[src/rtl/alu_exec_unit.sv]
// Execute-stage ALU with a registered valid/ready output stage.
// Define ALU_MDU_EN to add the iterative RV32M multiply/divide engine (1 bit per cycle).
module alu_exec_unit #(
  parameter int unsigned XLEN    = 32,
  parameter int unsigned SHAMT_W = $clog2(XLEN)
) (
  input  logic            clk,
  input  logic            rst_n,
  input  logic            Flush,
  input  logic            InValid,
  output logic            InReady,
  input  logic [6:0]      Opcode,
  input  logic [2:0]      Funct3,
  input  logic [6:0]      Funct7,
  input  logic [XLEN-1:0] OperandA,
  input  logic [XLEN-1:0] OperandB,
  output logic            OutValid,
  input  logic            OutReady,
  output logic [XLEN-1:0] Result,
  output logic            Busy
);

  localparam logic [6:0] OpcReg = 7'b0110011;
  localparam logic [6:0] OpcImm = 7'b0010011;
  localparam logic [6:0] OpcLui = 7'b0110111;

  typedef enum logic [1:0] {StIdle, StCalc, StDone} state_e;

  state_e            state_q, state_d;
  logic              out_valid_q, out_valid_d;
  logic [XLEN-1:0]   result_q, result_d;
  logic [XLEN-1:0]   alu_res;
  logic [SHAMT_W-1:0] shamt;
  logic              is_r, is_i, accept, is_mop;

  assign is_r    = (Opcode == OpcReg);
  assign is_i    = (Opcode == OpcImm);
  assign shamt   = OperandB[SHAMT_W-1:0];
  assign InReady = (state_q == StIdle) && !Flush && (!out_valid_q || OutReady);
  assign accept  = InValid && InReady;

  // Single-cycle base ALU; anything that is not OP/OP-IMM/LUI computes an address-style ADD.
  always_comb begin
    alu_res = OperandA + OperandB;
    if (Opcode == OpcLui) begin
      alu_res = OperandB;
    end else if (is_r || is_i) begin
      unique case (Funct3)
        3'b000: if (is_r && Funct7 == 7'b0100000) alu_res = OperandA - OperandB;
        3'b001: alu_res = OperandA << shamt;
        3'b010: alu_res = {{(XLEN-1){1'b0}}, $signed(OperandA) < $signed(OperandB)};
        3'b011: alu_res = {{(XLEN-1){1'b0}}, OperandA < OperandB};
        3'b100: alu_res = OperandA ^ OperandB;
        3'b101: begin
          if (is_r ? (Funct7 == 7'b0100000) : Funct7[5]) begin
            alu_res = $signed(OperandA) >>> shamt;
          end else begin
            alu_res = OperandA >> shamt;
          end
        end
        3'b110: alu_res = OperandA | OperandB;
        default: alu_res = OperandA & OperandB;
      endcase
    end
  end

`ifdef ALU_MDU_EN
  // acc_q holds {hi, lo}: product during multiply, {remainder, quotient} during divide.
  logic [2*XLEN-1:0] acc_q, acc_d, acc_step, prod_full;
  logic [XLEN-1:0]   dvs_q, dvs_d;
  logic [2:0]        op_q, op_d;
  logic              neg_q, neg_d;
  logic [SHAMT_W-1:0] cnt_q, cnt_d;
  logic [XLEN-1:0]   a_mag, b_mag, quo_rem, mdu_res;
  logic [XLEN:0]     step_sum, rem_sh, rem_diff;
  logic              sgn_a, sgn_b, a_neg, b_neg, neg_in;

  assign is_mop = is_r && (Funct7 == 7'b0000001);
  assign Busy   = (state_q == StCalc);

  // Signed ops run on magnitudes; the sign is reapplied once the iteration finishes.
  always_comb begin
    sgn_a = 1'b0;
    sgn_b = 1'b0;
    case (Funct3)
      3'b001, 3'b100, 3'b110: begin
        sgn_a = 1'b1;
        sgn_b = 1'b1;
      end
      3'b010:  sgn_a = 1'b1;
      default: ;
    endcase
    a_neg = sgn_a & OperandA[XLEN-1];
    b_neg = sgn_b & OperandB[XLEN-1];
    a_mag = a_neg ? -OperandA : OperandA;
    b_mag = b_neg ? -OperandB : OperandB;
    if (!Funct3[2]) begin
      neg_in = a_neg ^ b_neg;
    end else if (!Funct3[1]) begin
      // Divide by zero leaves the all-ones quotient unsigned.
      neg_in = (a_neg ^ b_neg) & (|OperandB);
    end else begin
      neg_in = a_neg;
    end
  end

  always_comb begin
    step_sum = {1'b0, acc_q[2*XLEN-1:XLEN]} + (acc_q[0] ? {1'b0, dvs_q} : '0);
    rem_sh   = {acc_q[2*XLEN-1:XLEN], acc_q[XLEN-1]};
    rem_diff = rem_sh - {1'b0, dvs_q};
    if (!op_q[2]) begin
      acc_step = {step_sum, acc_q[XLEN-1:1]};
    end else if (!rem_diff[XLEN]) begin
      acc_step = {rem_diff[XLEN-1:0], acc_q[XLEN-2:0], 1'b1};
    end else begin
      acc_step = {rem_sh[XLEN-1:0], acc_q[XLEN-2:0], 1'b0};
    end
    prod_full = neg_q ? -acc_q : acc_q;
    quo_rem   = op_q[1] ? acc_q[2*XLEN-1:XLEN] : acc_q[XLEN-1:0];
    if (!op_q[2]) begin
      mdu_res = (op_q[1:0] == 2'b00) ? prod_full[XLEN-1:0] : prod_full[2*XLEN-1:XLEN];
    end else begin
      mdu_res = neg_q ? -quo_rem : quo_rem;
    end
  end
`else
  assign is_mop = 1'b0;
  assign Busy   = 1'b0;
`endif

  always_comb begin
    state_d     = state_q;
    out_valid_d = out_valid_q;
    result_d    = result_q;
`ifdef ALU_MDU_EN
    acc_d = acc_q;
    dvs_d = dvs_q;
    op_d  = op_q;
    neg_d = neg_q;
    cnt_d = cnt_q;
`endif
    if (Flush) begin
      state_d     = StIdle;
      out_valid_d = 1'b0;
    end else begin
      case (state_q)
        StIdle: begin
          if (accept) begin
            if (is_mop) begin
              state_d     = StCalc;
              out_valid_d = 1'b0;
`ifdef ALU_MDU_EN
              acc_d = {{XLEN{1'b0}}, a_mag};
              dvs_d = b_mag;
              op_d  = Funct3;
              neg_d = neg_in;
              cnt_d = '0;
`endif
            end else begin
              result_d    = alu_res;
              out_valid_d = 1'b1;
            end
          end else if (out_valid_q && OutReady) begin
            out_valid_d = 1'b0;
          end
        end
`ifdef ALU_MDU_EN
        StCalc: begin
          acc_d = acc_step;
          cnt_d = cnt_q + 1'b1;
          if (cnt_q == SHAMT_W'(XLEN - 1)) state_d = StDone;
        end
        StDone: begin
          if (!out_valid_q) begin
            result_d    = mdu_res;
            out_valid_d = 1'b1;
          end else if (OutReady) begin
            out_valid_d = 1'b0;
            state_d     = StIdle;
          end
        end
`endif
        default: state_d = StIdle;
      endcase
    end
  end

  always_ff @(posedge clk or negedge rst_n) begin
    if (!rst_n) begin
      state_q     <= StIdle;
      out_valid_q <= 1'b0;
      result_q    <= '0;
`ifdef ALU_MDU_EN
      acc_q <= '0;
      dvs_q <= '0;
      op_q  <= '0;
      neg_q <= 1'b0;
      cnt_q <= '0;
`endif
    end else begin
      state_q     <= state_d;
      out_valid_q <= out_valid_d;
      result_q    <= result_d;
`ifdef ALU_MDU_EN
      acc_q <= acc_d;
      dvs_q <= dvs_d;
      op_q  <= op_d;
      neg_q <= neg_d;
      cnt_q <= cnt_d;
`endif
    end
  end

  assign OutValid = out_valid_q;
  assign Result   = result_q;

endmodule

[config.mk]
export PLATFORM = ihp-sg13g2
export DESIGN_NAME = alu_exec_unit
export DESIGN_NICKNAME = d
export VERILOG_FILES = /design/src/rtl/alu_exec_unit.sv
export SDC_FILE = /design/constraint.sdc
export NUM_CORES = 1
export LEC_CHECK = 0
export ABC_CLOCK_PERIOD_IN_PS = 2900
export BUFFER_PORTS_ARGS = -buffer_cell sg13g2_buf_2
export CORE_AREA = 35 35 294 297
export CTS_BUF_LIST = sg13g2_buf_8
export DETAILED_ROUTE_END_ITERATION = 7
export DIE_AREA = 0 0 329 332
export REMOVE_ABC_BUFFERS = 1
export SETUP_SLACK_MARGIN = 0.4
export SYNTH_ARGS = -nofsm -noshare
export SYNTH_HDL_FRONTEND = slang
export SYNTH_SLANG_ARGS = --single-unit
[constraint.sdc]
create_clock -name clk -period 2.9 [get_ports clk]
set_input_delay 0.58 -clock clk [delete_from_list [all_inputs] [get_ports clk]]
set_output_delay 0.58 -clock clk [all_outputs]
set_load 0.1 [all_outputs]
==> results of run 1 <==
==> cell type report <==
cell class	instances	area (µm²)
fill	4687	46000
tie	1	7.26
inverter	51	283
sequential	33	1620
timing repair buffer	410	3390
clock inverter	7	38.1
multi-input combinational	1412	14900
clock buffer	9	212
==> power groups by stage <==
stage                     Sequential [mW]  Combinational (mW)  Clock, mW
after detailed placement            0.771                1.65          0
after CTS                           0.767                1.67      0.415
final                               0.765                1.73      0.409
after global placement              0.771                1.63          0
after floorplan                      1.09               0.760          0
after global routing                0.774                1.85      0.429
==> layer usage <==
metal	up-vias	global-route usage [%]	share of wire (%)
Metal2	6468	18.5	45
Metal3	931	12.3	44
Metal5	-	0	0.24
Metal4	20	0.697	10
Metal1	6399	-	-
==> critical path: stages <==
cell	delay (ns)
sg13g2_buf_16	0.06
sg13g2_nor2b_2	0.09
sg13g2_a221oi_1	0.20
sg13g2_buf_1	0.12
sg13g2_buf_1	0.08
sg13g2_a21oi_2	0.09
sg13g2_nand4_1	0.07
sg13g2_nand4_1	0.16
sg13g2_a221oi_1	0.20
sg13g2_buf_2	0.15
sg13g2_o21ai_1	0.07
sg13g2_and4_1	0.11
sg13g2_or3_1	0.17
sg13g2_mux2_1	0.14
sg13g2_o21ai_1	0.12
sg13g2_o21ai_1	0.07
sg13g2_a221oi_1	0.13
==> metrics by stage <==
stage,util (%),std cells,instance area [µm²],hold WS [ns]
3_5_place_dp,29.3,1856,19500,0.277
4_1_cts,30.1,1887,20000,0.287
2_1_floorplan,-,1497,16600,0.543
5_1_grt,30.8,1923,20500,0.296
6_report,30.8,1923,20500,0.285
3_3_place_gp,29.3,1856,19500,0.272
==> placed cells by master, fill, tap and decap left out, drive strengths merged, types with 7 or more instances in the layout <==
master  netlist  routed
a21o         34      34
a21oi       145     145
a221oi       45      45
a22oi        50      50
and2         36      36
and3          8       8
buf         222     419
dfrbpq       33      33
inv          51      58
mux2         94      94
mux4         17      17
nand2       157     157
nand2b       91      91
nand3        75      75
nand3b        7       7
nand4        15      15
nor2        185     185
nor2b        50      50
nor3         46      46
nor4         20      20
o21ai       227     227
or2          16      16
or3           9       9
xnor2        52      52
xor2         24      24
==> sequential cells by signal (all words and copies together) (netlist names) <==
name	cells
Result	32
OutValid	1
==> kinds of logic (layout without fill, tap and decap cells) <==
family          Yosys count  in the layout  share of synthesized area (%)
simple gates            724            724                           33.7
compound gates          501            501                           27.1
buf+inv                 273            477                           11.8
mux                     111            111                           12.7
xor+xnor                 76             76                           5.95
flops                    33             33                           8.72
other cells               1              1                         0.0392
==> path summary, 6_finish.rpt <==
| kind | endpoint | slack, ns | cells after the start |
|---|---|---|---|
| max | Result[28] | 0.31 | 17 |
| min | Result[4] | 0.29 | 2 |
| max reg2reg | Result[0] | 1.32 | 6 |
| min reg2reg | Result[4] | 0.29 | 2 |
| max in group asynchronous | Result[2] | 1.63 | 3 |
| min in group asynchronous | Result[27] | 0.65 | 1 |
==> what timing repair did <==
action,in CTS,in global routing
pin swaps,19,78
hold buffers,0,0
setup buffers,15,36
endpoints found under the setup margin,32,30
resized for setup,24,53
==> results, run 1 <==
- The flow ran to the end, and the final reports show no timing, DRC or antenna violations.
- The number of sinks handled by clock tree synthesis is 33.
- For this configuration, the core starts out at a cell density of 27.9%.
- Entering global routing, the biggest net connects 9 pins.
- The dominant cell type by area after synthesis is sg13g2_o21ai_1.
- Across the VDD grid, the largest voltage drop is 4.37 mV.
- Dividing total power by cell area gives a power density of around 140 nW/µm².
- For this run, the number of Yosys warnings is 1.
- The startpoint identified for the worst hold timing path is Result[4].
- For this run, the post-layout net count is 2004.
- Clock tree synthesis selected as its root buffer the cell sg13g2_buf_8.
- The final layout contains routed wiring with a total length of ~68 mm.
- Of the cells placed in the final design, the portion with a size suffix greater than 1 is 12.0%.
- For the final routed database, the setup TNS stands at 0 ns.
- The die extent in x is 329 µm.
- The area added between synthesis and finish is 10.6%.
- The DRC marker count from the first detailed-route iteration is roughly 1300.
- The data arrival time of the critical path is about 2.6 ns.
- The remaining global-route overflow is 0.
- The final estimated routing congestion in global placement is 0.569.
- The total of endpoints with negative setup slack in the final report is 0.
- For this design the top-level I/O count stands at 121.
- In this run the mean area of a mapped cell was 10.8 µm².
- Between clock sinks in the finished design, the worst skew comes to between 0.006 and 0.007 ns.
- The proportion of total power due to net switching is a little under half.
- The worst setup path is launched from a primary input.
- For this design the total switching power over the nets is 1.36 mW.
- The mean number of vias per cell is 7.19.
- At the placement stage, the worst setup path has a slack of -0.101 ns.
- Setup repair after global routing could not meet its margin everywhere.
- The via count of the first global-routing pass was 12527.
- The die is between 300 and 400 µm tall.
- The detailed placement HPWL is 58.2 mm.
- The fraction of the yosys area taken by sequential cells is ~8.7%.
- The count of input and output buffers is 119.
- The later pin in the worst-skew pair is clocked with a latency of around 0.18 ns.
- The static leakage is 2940 nW.
- The endpoint type of the worst setup path is a register.
- The kind of critical path is primary input to register.
- The vias after detailed routing is 13818.
- The origin of the worst setup path is OperandB[0].
- In the finished design, the share of the clock period the worst path needs comes to 89.3%.
- The max-fanout violation count came to 0.
- After detailed routing, the Metal3 layer carries 30.2 mm of wire.
- Synthesis handed over a netlist of roughly 1700 instances.
- 0 antenna diodes ended up in the layout.
- The number of iterations in the first detailed-routing pass is 4.
- The flop and latch count out of synthesis is 33.
- The routed length on Metal4 is 7.14 mm.
- Counting distinct cell types in the post-synthesis netlist gives 40.
- Per report_power, the combinational group accounts for 59.6% of the total.
- In this run the number of H-tree levels came out at 3.
- Once detail routing completed, the nets flagged for antenna violations numbered 0.
- The post-route Metal2 wirelength is about 30 mm.
- The class of the most critical hold timing path is register to register.
- The floorplan step defined a die boundary enclosing 109000 µm².
- In the routed design, unresolved DRC markers number 0.
- The most common cell in the synthesized netlist is sg13g2_o21ai_1.
- The wire length of the first global-routing pass is 96.6 mm.
- The routed wire length per instance is 35.5 µm.
- The startpoint identified for the worst register-to-register timing path is OutValid.
- The share of total power dissipated in the clock network is 14.1%.
- Overall power consumption after layout is estimated at 2.91 mW.
- Global routing used 7.73% of the available tracks across all layers.
- The max-capacitance violation count is 0.
- The total count of max-transition violations in the final report is 0.
- The site row count is 68.
- The peak clock frequency supported by timing is 386 MHz.
- The number of antenna violations at the first check in global routing is 0.
- For the finished layout, the period the worst path requires is 2.59 ns.
- TritonCTS built the clock tree.
- For the pin with the worst max-slew slack, the measured transition is 0.461 ns.
- Measured against its own limit, the worst slew margin works out to 81.6%.
- Data on the critical path is required at its endpoint by 2.94 ns.
- Once routing completed, OpenROAD measured the worst setup slack at 0.312 ns.
- The sequential fraction of design power is a little over a quarter.
- The TritonCTS buffer count is 9.
- Counting along the longest clock path gives a buffer depth of 2.
- Counting instances in the post-synthesis netlist gives the leading cell types as sg13g2_o21ai_1 (227), sg13g2_nor2_1 (183), sg13g2_buf_1 (172), sg13g2_nand2_1 (156), sg13g2_a21oi_1 (143).
- The number of tap instances is 0.
- In this run the standard cell core region covers 66500 µm².
- The internal power summed over all cells is between 1.5 and 2 mW.
- The most used flip-flop cell after synthesis is sg13g2_dfrbpq_1.
- The number of endpoints with negative hold slack in the final report is 0.
- The synthesized netlist occupies a cell area of 18500 µm².
- The share of Yosys cell area claimed by the top area cell type is 11.1%.
- The clock transition time at the flip-flop clock pins of the worst setup and hold paths is approximately 0.030 ns.
- Ranked by total cell area, the synthesized netlist is headed by sg13g2_o21ai_1 (11%), sg13g2_mux2_1 (9.2%), sg13g2_dfrbpq_1 (8.7%).
- The worst-path maximum fanout is 4.
Note: power is estimated with default switching activity, not from simulation.
==> run 2: changes to the inputs <==
--- a/config.mk
+++ b/config.mk
@@ -11,8 +11,10 @@
 export CTS_BUF_LIST = sg13g2_buf_8
 export DETAILED_ROUTE_END_ITERATION = 7
 export DIE_AREA = 0 0 329 332
+export GPL_TIMING_DRIVEN = 0
 export REMOVE_ABC_BUFFERS = 1
 export SETUP_SLACK_MARGIN = 0.4
 export SYNTH_ARGS = -nofsm -noshare
 export SYNTH_HDL_FRONTEND = slang
 export SYNTH_SLANG_ARGS = --single-unit
+export TNS_END_PERCENT = 10
==> run 2 against run 1 <==
Net effect:
- sequential share of layout area down 0.27 points
- count of clock-buffer cells in the layout unchanged
- worst setup slack worse by 0.17 ns
- global-route usage up 0.61 points
- hold slack worse by 0.0050 ns
- clock skew up 0.0072 ns
- highest routed layer unchanged
- final cell count up 1.4%
- wire length up 7.6%
- maximum frequency down 6.1%
- die area unchanged
- utilization up 1.1 points
- design area up 3.5%
==> results, run 2 (synthesis gave the netlist of run 1 again) <==
- The flow ran to the end, and the final reports show no timing, DRC or antenna violations.
- The area added between synthesis and finish is 14.4%.
- The required arrival time at the worst endpoint is 2.96 ns (+0.02 ns).
- The min-delay analysis places its worst path in the category register to register.
- The post-route Metal2 wirelength is 30.9 mm (+0.72%).
- The number of buffers between clock root and the deepest sink is 2 (unchanged).
- The count of input and output buffers is 119 (unchanged).
- The remaining global-route overflow is 0 (unchanged).
- The vias after detailed routing is 14513 (+5.0%).
- The final routed wirelength across all metal layers is 73.4 mm (+7.6%).
- The largest vdd supply drop was 2.29 mV (-48%).
- The routed length on Metal4 was 9.73 mm (+36%).
- The clock transition time at the flip-flop clock pins of the worst setup and hold paths is 0.03 ns (about the same).
- The worst stage delay on the critical path was 0.26 ns (+0.06 ns).
- The DRC violations left is 0 (unchanged).
- The kind of critical path is primary input to register.
- The number of sinks handled by clock tree synthesis is 33 (unchanged).
- STA classifies the critical path startpoint as a primary input.
- The max-capacitance violation count is 0 (unchanged).
- The areal power density over the cells is 140 nW/µm² (-1.3%).
- The worst hold path terminates at Result[11].
- For this design, the slowest cell found on the critical path is sg13g2_a221oi_1.
- The length of routed Metal3 wiring is 32.1 mm (+6.0%).
- The mean number of vias per cell came to 7.44 (+3.6%).
- The clock insertion delay at the later pin of the skew report was 0.20 ns (+0.02 ns).
- The final standard cell utilization of the core is 31.9% (+1.1 points).
- The layout cell share with drive strength beyond 1 is 12.5% (+0.45 points).
- The sequential cell area is 1620 µm² (unchanged).
- The data arrival time of the critical path is 2.81 ns (+0.18 ns).
- The number of endpoints with negative hold slack in the final report is 0 (unchanged).
- The number of top-level design ports is 121 (unchanged).
- The CTS tree is done.
- The number of iterations in the first detailed-routing pass came to 5 (+1).
- In this run the critical register-to-register path is launched from OutValid.
- The setup slack of the worst register-to-register path was 1.15 ns (-0.17 ns).
- The number of fillers in the final layout was 4633 (-1.2%).
- The library cell used most frequently in the layout, excluding fill and tap cells, is sg13g2_buf_1.
- The number of antenna violations at the first check in global routing is 0 (unchanged).
- The vertical die dimension came to 332 µm (unchanged).
- The placed instance area is 19400 µm² (-0.42%).
- The TritonCTS buffer count is 9 (unchanged).
- The count of cells along the worst hold path is 2 (unchanged).
- The clock period minus worst slack is 2.76 ns (+0.167 ns).
- The placeable core region came to 66500 µm² (unchanged).
- The final layout net count is 2031 (+1.3%).
- The actual transition at the worst max-transition pin is 0.406 ns (-0.0552 ns).
- The site row count was 68 (unchanged).
- The number of cells on the worst reg-to-reg path is 8 (+2).
- The maximum number of pins on one net before global-route repair is 9 (unchanged).
- The number of tap instances came to 0 (unchanged).
- The initial core utilization was 27.9% (unchanged).
- The total count of max-transition violations in the final report is 0 (unchanged).
- The total of endpoints with negative setup slack in the final report is 0 (unchanged).
- The number of inserted diodes was 0 (unchanged).
- The floorplan die area was 109000 µm² (unchanged).
- The post-layout instance count excluding filler cells is 1950 (+1.4%).
- The die extent in x was 329 µm (unchanged).
- The detailed placement HPWL is 60.5 mm (+3.9%).
- In the layout the commonest cells are sg13g2_buf_1 (253), sg13g2_o21ai_1 (227), sg13g2_nor2_1 (180), sg13g2_nand2_1 (153), sg13g2_buf_2 (147).
- The end of the worst register-to-register path is Result[9].
- The footprint of the multi-input gates was 14900 µm² (-0.42%).
- The via count of the first global-routing pass is 13020 (+3.9%).
- The endpoint type of the worst setup path is a register.
- The max-fanout violation count is 0 (unchanged).
- The critical path goes through buf_2 > buf_8 > buf_16 > inv_4 > buf_8 > a221oi_1 > nor2_2 > a221oi_1 > buf_2 > nor4_2 > buf_2 > buf_8 > o21ai_1 > buf_2 > a22oi_1 > nor4_2 > nand2_1 > a21o_1 > nand3_1 > a22oi_1 > o21ai_1.
- The worst-path maximum fanout is 5 (+1).
- The highest metal layer used by the detailed router is Metal5.
- The global-route total usage across every layer is 8.34% (+0.61 points).
- The final estimated routing congestion in global placement is 0.529 (-7.1%).
- The hold slack came to 0.280 ns (-0.00498 ns).
- The number of nets still failing antenna checks after routing is 0 (unchanged).
- The ratio of final minimum period to clock period came to 95.0% (+5.8 points).
- The number of flip-flops under the largest register name came to 32 (unchanged).
- The routed wire length per instance is 37.6 µm (+6.1%).
- The clock root buffer is sg13g2_buf_8.
- The maximum level of the CTS H-tree was 3 (unchanged).
- In this design, the largest share of critical-path delay is due to compound AO/OA/AOI/OAI gates.
- The worst slew margin relative to its limit came to 83.8% (+2.2 points).
- The DRC marker count from the first detailed-route iteration is 1616 (+23%).
- The clock skew after layout is 0.0134 ns (+0.00721 ns).
- The combined buffer and inverter count along the critical path is 9 (+5).
- The setup TNS is 0 ns (unchanged).
- The wire length of the first global-routing pass is 103 mm (+6.7%).
- The number of cells on the critical path is 21 (+4).
- Setup repair after global routing could not meet its margin everywhere.
- The peak clock frequency supported by timing is 363 MHz (-6.1%).
- The number of cells in the design after placement is 1847 (-0.48%).
- The start point of the worst hold path is Result[11].
- The final instance area is 21200 µm² (+3.5%).
- The static leakage is 2920 nW (-0.65%).
- The most frequent cell on the critical path is sg13g2_buf_2.
run 2: how the worst max path moves through the flow:
stage                 from    endpoint  slack [ns]
2_1_floorplan  OperandB[2]  Result[28]       -0.26
3_3_place_gp     Opcode[6]   Result[5]       -2.47
3_5_place_dp   OperandB[0]  Result[25]       -0.80
4_1_cts        OperandB[0]  Result[31]        0.25
5_1_grt        OperandA[4]   Result[4]        0.05
6_report       OperandB[2]  Result[24]        0.14
run 2: tightest hold or removal path: cells and delay by family, from the launching register on:
kind / cells / cell delay [ns]
AND/OR/NAND/NOR: 1 / 0.04
flip-flops: 1 / 0.17
AO/OA/AOI/OAI: 1 / 0.04
run 2: per-stage QoR:
stage | power (mW) | worst slack [ns]
2_1_floorplan | 1.85 | -0.261
3_3_place_gp | 2.32 | -2.47
3_5_place_dp | 2.40 | -0.799
4_1_cts | 2.92 | 0.249
5_1_grt | 3.11 | 0.0537
6_report | 2.97 | 0.145
run 2: layer usage:
layer   up-vias  track usage [%]
Metal3     1314             13.2
Metal1     6448                -
Metal2     6664             19.4
Metal4       87             1.26
Metal5        -           0.0938
run 2: area by class of cell:
cell class                 count  share of cell area [%]
inverter                      51                    1.39
clock inverter                 7                   0.180
timing repair buffer         437                    19.6
sequential                    33                    7.62
multi-input combinational   1412                    70.2
tie                            1                  0.0342
clock buffer                   9                    1.00
run 2: report_power, final:
| group | internal, mW | switching (mW) |
|---|---|---|
| sequential | 0.730 | 0.0288 |
| clock | 0.235 | 0.190 |
| combinational | 0.620 | 1.16 |
| total | 1.59 | 1.38 |
run 2: what timing repair did:
item                       CTS  global route
setup buffers               71            16
setup endpoints to repair   32            32
pin swaps                   51            25
cloned                       0             0
hold buffers                 0             0
resized for setup          121            23
==> run 3: changes to the inputs <==
--- a/config.mk
+++ b/config.mk
@@ -5,12 +5,13 @@
 export SDC_FILE = /design/constraint.sdc
 export NUM_CORES = 1
 export LEC_CHECK = 0
+export ABC_AREA = 1
 export ABC_CLOCK_PERIOD_IN_PS = 2900
 export BUFFER_PORTS_ARGS = -buffer_cell sg13g2_buf_2
-export CORE_AREA = 35 35 294 297
+export CORE_AREA = 35 35 284 287
 export CTS_BUF_LIST = sg13g2_buf_8
 export DETAILED_ROUTE_END_ITERATION = 7
-export DIE_AREA = 0 0 329 332
+export DIE_AREA = 0 0 319 322
 export GPL_TIMING_DRIVEN = 0
 export REMOVE_ABC_BUFFERS = 1
 export SETUP_SLACK_MARGIN = 0.4
==> run 3 against run 2 <==
Net effect:
- the flow now finishes with violations (negative setup slack)
- maximum frequency down 30%
- die area down 6.0%
- first-iteration DRC count up 16%
- utilization up 3.0 points
- highest routed layer unchanged
- via count up 3.8%
- worst setup slack worse by 1.2 ns
- count of clock-buffer cells in the layout unchanged
- largest power group unchanged
- synthesized cell count up 2.0%
- critical endpoint is now Result[6]
- total power down 3.2%
- combinational power down 5%
- critical path type unchanged
==> results, run 3 <==
- The DRC marker count from the first detailed-route iteration was 1882 (+16%).
- The number of cells in the design after placement was 1862 (+0.81%).
- The via count of the first global-routing pass came to 13209 (+1.5%).
- The total of endpoints with negative setup slack in the final report is 25 (+25).
- The number of nets still failing antenna checks after routing came to 0 (unchanged).
- The clock insertion delay at the later pin of the skew report came to 0.20 ns (about the same).
- The final routed wirelength across all metal layers was 72.6 mm (-1.1%).
- The number of warnings reported in the yosys synthesis log was 1 (unchanged).
- The length of routed Metal3 wiring was 30.8 mm (-3.9%).
- The share of Yosys cell area claimed by the top area cell type is 12.0% (+0.90 points).
- The total count of max-transition violations in the final report is 0 (unchanged).
- The number of fillers in the final layout is 4088 (-12%).
- The number of buffers between clock root and the deepest sink is 2 (unchanged).
- The floorplan die area is 103000 µm² (-6.0%).
- The instance count of the mapped netlist is 1754 (+2.0%).
- The complex-gate fraction of the synthesized area was 27.1% (+0.066 points).
- The initial core utilization is 28.1% (+0.19 points).
- The endpoint type of the worst setup path is a register.
- The ratio of final minimum period to clock period is 136% (+41 points).
- The TritonCTS buffer count is 9 (unchanged).
- The final estimated routing congestion in global placement is 0.567 (+7.3%).
- The least setup slack across all paths after layout is -1.03 ns (-1.18 ns).
- The peak clock frequency supported by timing is 254 MHz (-30%).
- The routed length on Metal4 came to 13.0 mm (+34%).
- The worst stage delay on the critical path is 0.14 ns (-0.12 ns).
- The class of the most critical hold timing path is register to register.
- The number of endpoints with negative hold slack in the final report was 0 (unchanged).
- The max-capacitance violation count is 0 (unchanged).
- The footprint of the multi-input gates came to 12600 µm² (-16%).
- The max-fanout violation count is 0 (unchanged).
- The die extent in x was 319 µm (-3.0%).
- Setup repair after global routing could not meet its margin everywhere.
- The worst-path maximum fanout is 4 (-1).
- The vias after detailed routing is 15060 (+3.8%).
- Leaving out fill and tap cells, the most frequent cells in the layout are sg13g2_buf_1 (428), sg13g2_nand2_1 (259), sg13g2_a21oi_1 (215), sg13g2_inv_1 (204), sg13g2_o21ai_1 (172).
- The average instance area after synthesis is 9.77 µm² (-9.3%).
- The endpoint identified for the worst register-to-register timing path is Result[5].
- The flop and latch count out of synthesis is 33 (unchanged).
- The CTS tree is done.
- The area added between synthesis and finish is 24.3%.
- The post-placement setup slack was -1.94 ns (-1.14 ns).
- The number of inserted diodes is 0 (unchanged).
- The actual transition at the worst max-transition pin is 0.459 ns (+0.0528 ns).
- The commonest cells after synthesis are sg13g2_nand2_1 (281), sg13g2_a21oi_1 (227), sg13g2_inv_1 (205), sg13g2_nor2_1 (180), sg13g2_o21ai_1 (172).
- The cell family contributing the most delay on the critical path is buffers and inverters.
- The clock root buffer is sg13g2_buf_8.
- The number of flip-flops under the largest register name came to 32 (unchanged).
- The clock period minus worst slack came to 3.93 ns (+1.18 ns).
- The required arrival time at the worst endpoint is 2.97 ns (about the same).
- The static leakage is 2600 nW (-11%).
- The count of cells along the worst hold path was 2 (unchanged).
- The largest vdd supply drop is 5.80 mV (+150%).
- The combinational family with the most area after synthesis is simple AND/OR/NAND/NOR gates.
- The netlist area before placement is 17100 µm² (-7.5%).
- The cell with the largest stage delay on the worst path is sg13g2_nand3_1.
- The wire length of the first global-routing pass came to 101 mm (-2.1%).
- The simple-gate share of the synthesized area is 38.9% (+5.2 points).
- The sequential cell area came to 1620 µm² (unchanged).
- The site row count is 65 (-4.4%).
- The detailed placement HPWL is 53.4 mm (-12%).
- The number of cells on the worst reg-to-reg path is 8 (unchanged).
- The final standard cell utilization of the core was 34.9% (+3.0 points).
- The number of top-level design ports is 121 (unchanged).
- The largest total area in the synthesized netlist belongs to sg13g2_a21oi_1.
- The routed wire length per instance came to 32.8 µm (-13%).
- In this run the critical register-to-register path is launched from OutValid.
- The checks that failed: negative setup slack.
- The number of tap instances was 0 (unchanged).
- The setup slack of the worst register-to-register path is 1.17 ns (+0.02 ns).
- The quantity of hold-fixing buffers added after cts was 0 (unchanged).
- The global-route total usage across every layer is 8.66% (+0.32 points).
- The startpoint type of the worst setup path is a primary input.
- The share of synthesized area spent on multiplexers is 3.28% (-9.4 points).
- The placeable core region is 61100 µm² (-8.1%).
- The mean number of vias per cell was 6.79 (-8.7%).
- The setup TNS was -14.53 ns (-14.53 ns).
- The final instance area is 21300 µm² (+0.46%).
- The remaining global-route overflow is 0 (unchanged).
- The start point of the worst hold path is Result[16].
- The endpoint of the worst hold path is Result[16].
- Leaving out fill and tap cells, the most frequent cell in the layout is sg13g2_buf_1.
- The post-layout instance count excluding filler cells is 2217 (+14%).
- The run finished, with violations left.
- The most frequent cell on the critical path is sg13g2_buf_1.
- The DRC violations left is 0 (unchanged).
- The clock transition time at the flip-flop clock pins of the worst setup and hold paths is 0.03 ns (about the same).
- The post-route Metal2 wirelength is 28.1 mm (-9.0%).
- The maximum level of the CTS H-tree is 3 (unchanged).
- The number of iterations in the first detailed-routing pass is 5 (unchanged).
- The highest metal layer used by the detailed router is Metal5.
- The number of antenna violations at the first check in global routing is 0 (unchanged).
- Yosys attributes the largest share of cell area to sg13g2_a21oi_1 (12%), sg13g2_nand2_1 (12%), sg13g2_dfrbpq_1 (9.4%).
- The final layout net count came to 2298 (+13%).
- The most numerous cell in the Yosys netlist is sg13g2_nand2_1.
- The post-synthesis cell type count was 36 (-10%).
- In the synthesized netlist the dominant register cell turns out to be sg13g2_dfrbpq_1.
- The vertical die dimension is 322 µm (-3.0%).
- The fraction of synthesized cell area in xor and xnor cells came to 2.62% (-3.3 points).
- The count of input and output buffers is 119 (unchanged).
- The kind of critical path is primary input to register.
- The maximum number of pins on one net before global-route repair is 9 (unchanged).
- The placed instance area came to 17400 µm² (-10%).
- The fraction of the yosys area taken by sequential cells is 9.43% (+0.71 points).
- The worst slew margin relative to its limit is 81.7% (-2.1 points).
- The number of sinks handled by clock tree synthesis came to 33 (unchanged).
- The layout cell share with drive strength beyond 1 was 16.8% (+4.3 points).
- The areal power density over the cells was 135 nW/µm² (-3.7%).
- The clock skew after layout came to 0.00800 ns (-0.00537 ns).
- The combined buffer and inverter count along the critical path is 38 (+29).
- The data arrival time of the critical path is 4.00 ns (+1.19 ns).
-- run 3: changes by cell type after synthesis, moves of 49 or more --
cell             previous run  this run
sg13g2_o21ai_1            227       172
sg13g2_nand2_1            156       281
sg13g2_buf_1              172       108
sg13g2_inv_1               49       205
sg13g2_mux2_1              94        31
sg13g2_a21oi_1            143       227
sg13g2_nand2_2              1        87
sg13g2_nand2b_1            88        39
-- run 3: logic make-up (layout without fill, tap and decap cells) --
group / Yosys count / in the layout
and+or+nand+nor: 792 / 792
AOI/OAI and AO/OA: 484 / 484
buffers and inverters: 382 / 845
muxes: 31 / 31
other: 1 / 1
DFF: 33 / 33
xor gates and xnor gates: 31 / 31
-- run 3: routing by layer --
layer   vias up  track usage [%]
Metal3     1582             13.4
Metal4       50             2.05
Metal1     6683                -
Metal5        -            0.155
Metal2     6745             19.8
-- run 3: worst max-delay path by stage --
stage | startpoint | endpoint | slack, ns | cells past startpoint
floorplan | Opcode[4] | Result[27] | -1.28 | 14
global placement | Opcode[0] | Result[27] | -6.11 | 15
detailed placement | Opcode[0] | Result[27] | -1.94 | 22
CTS | OperandB[2] | Result[6] | -0.39 | 48
global route | OperandB[2] | Result[6] | -1.17 | 48
finish | OperandB[2] | Result[6] | -1.03 | 48
-- run 3: layout make-up --
| cell class | count | area share, % |
|---|---|---|
| Timing Repair Buffer | 606 | 25.9 |
| Inverter | 223 | 6.39 |
| Tie cell | 1 | 0.0341 |
| Multi-Input combinational cell | 1338 | 58.9 |
| Clock inverter | 7 | 0.179 |
| Clock buffer | 9 | 0.996 |
| Sequential cell | 33 | 7.59 |
-- run 3: repair_timing --
item	in CTS	in global routing
endpoints found under the setup margin	32	32
gates cloned	0	0
pin swaps	37	30
gates resized for setup	136	57
setup buffers	281	58
-- run 3: stage by stage --
step,total power [mW],hold WS [ns]
6_report,2.87,0.287
5_1_grt,3.02,0.302
4_1_cts,2.74,0.291
3_5_place_dp,2.12,0.280
3_3_place_gp,2.06,0.278
2_1_floorplan,1.69,0.556
-- run 3: worst min-delay path, delay by kind of cell (launching register included) --
family | cells | cell delay, ns
simple gates | 1 | 0.04
flops | 1 | 0.18
compound gates | 1 | 0.04
-- run 3: power by group --
group	internal (mW)	switching, mW
Sequential	0.722	0.0269
Combinational	0.560	1.13
Clock	0.236	0.201
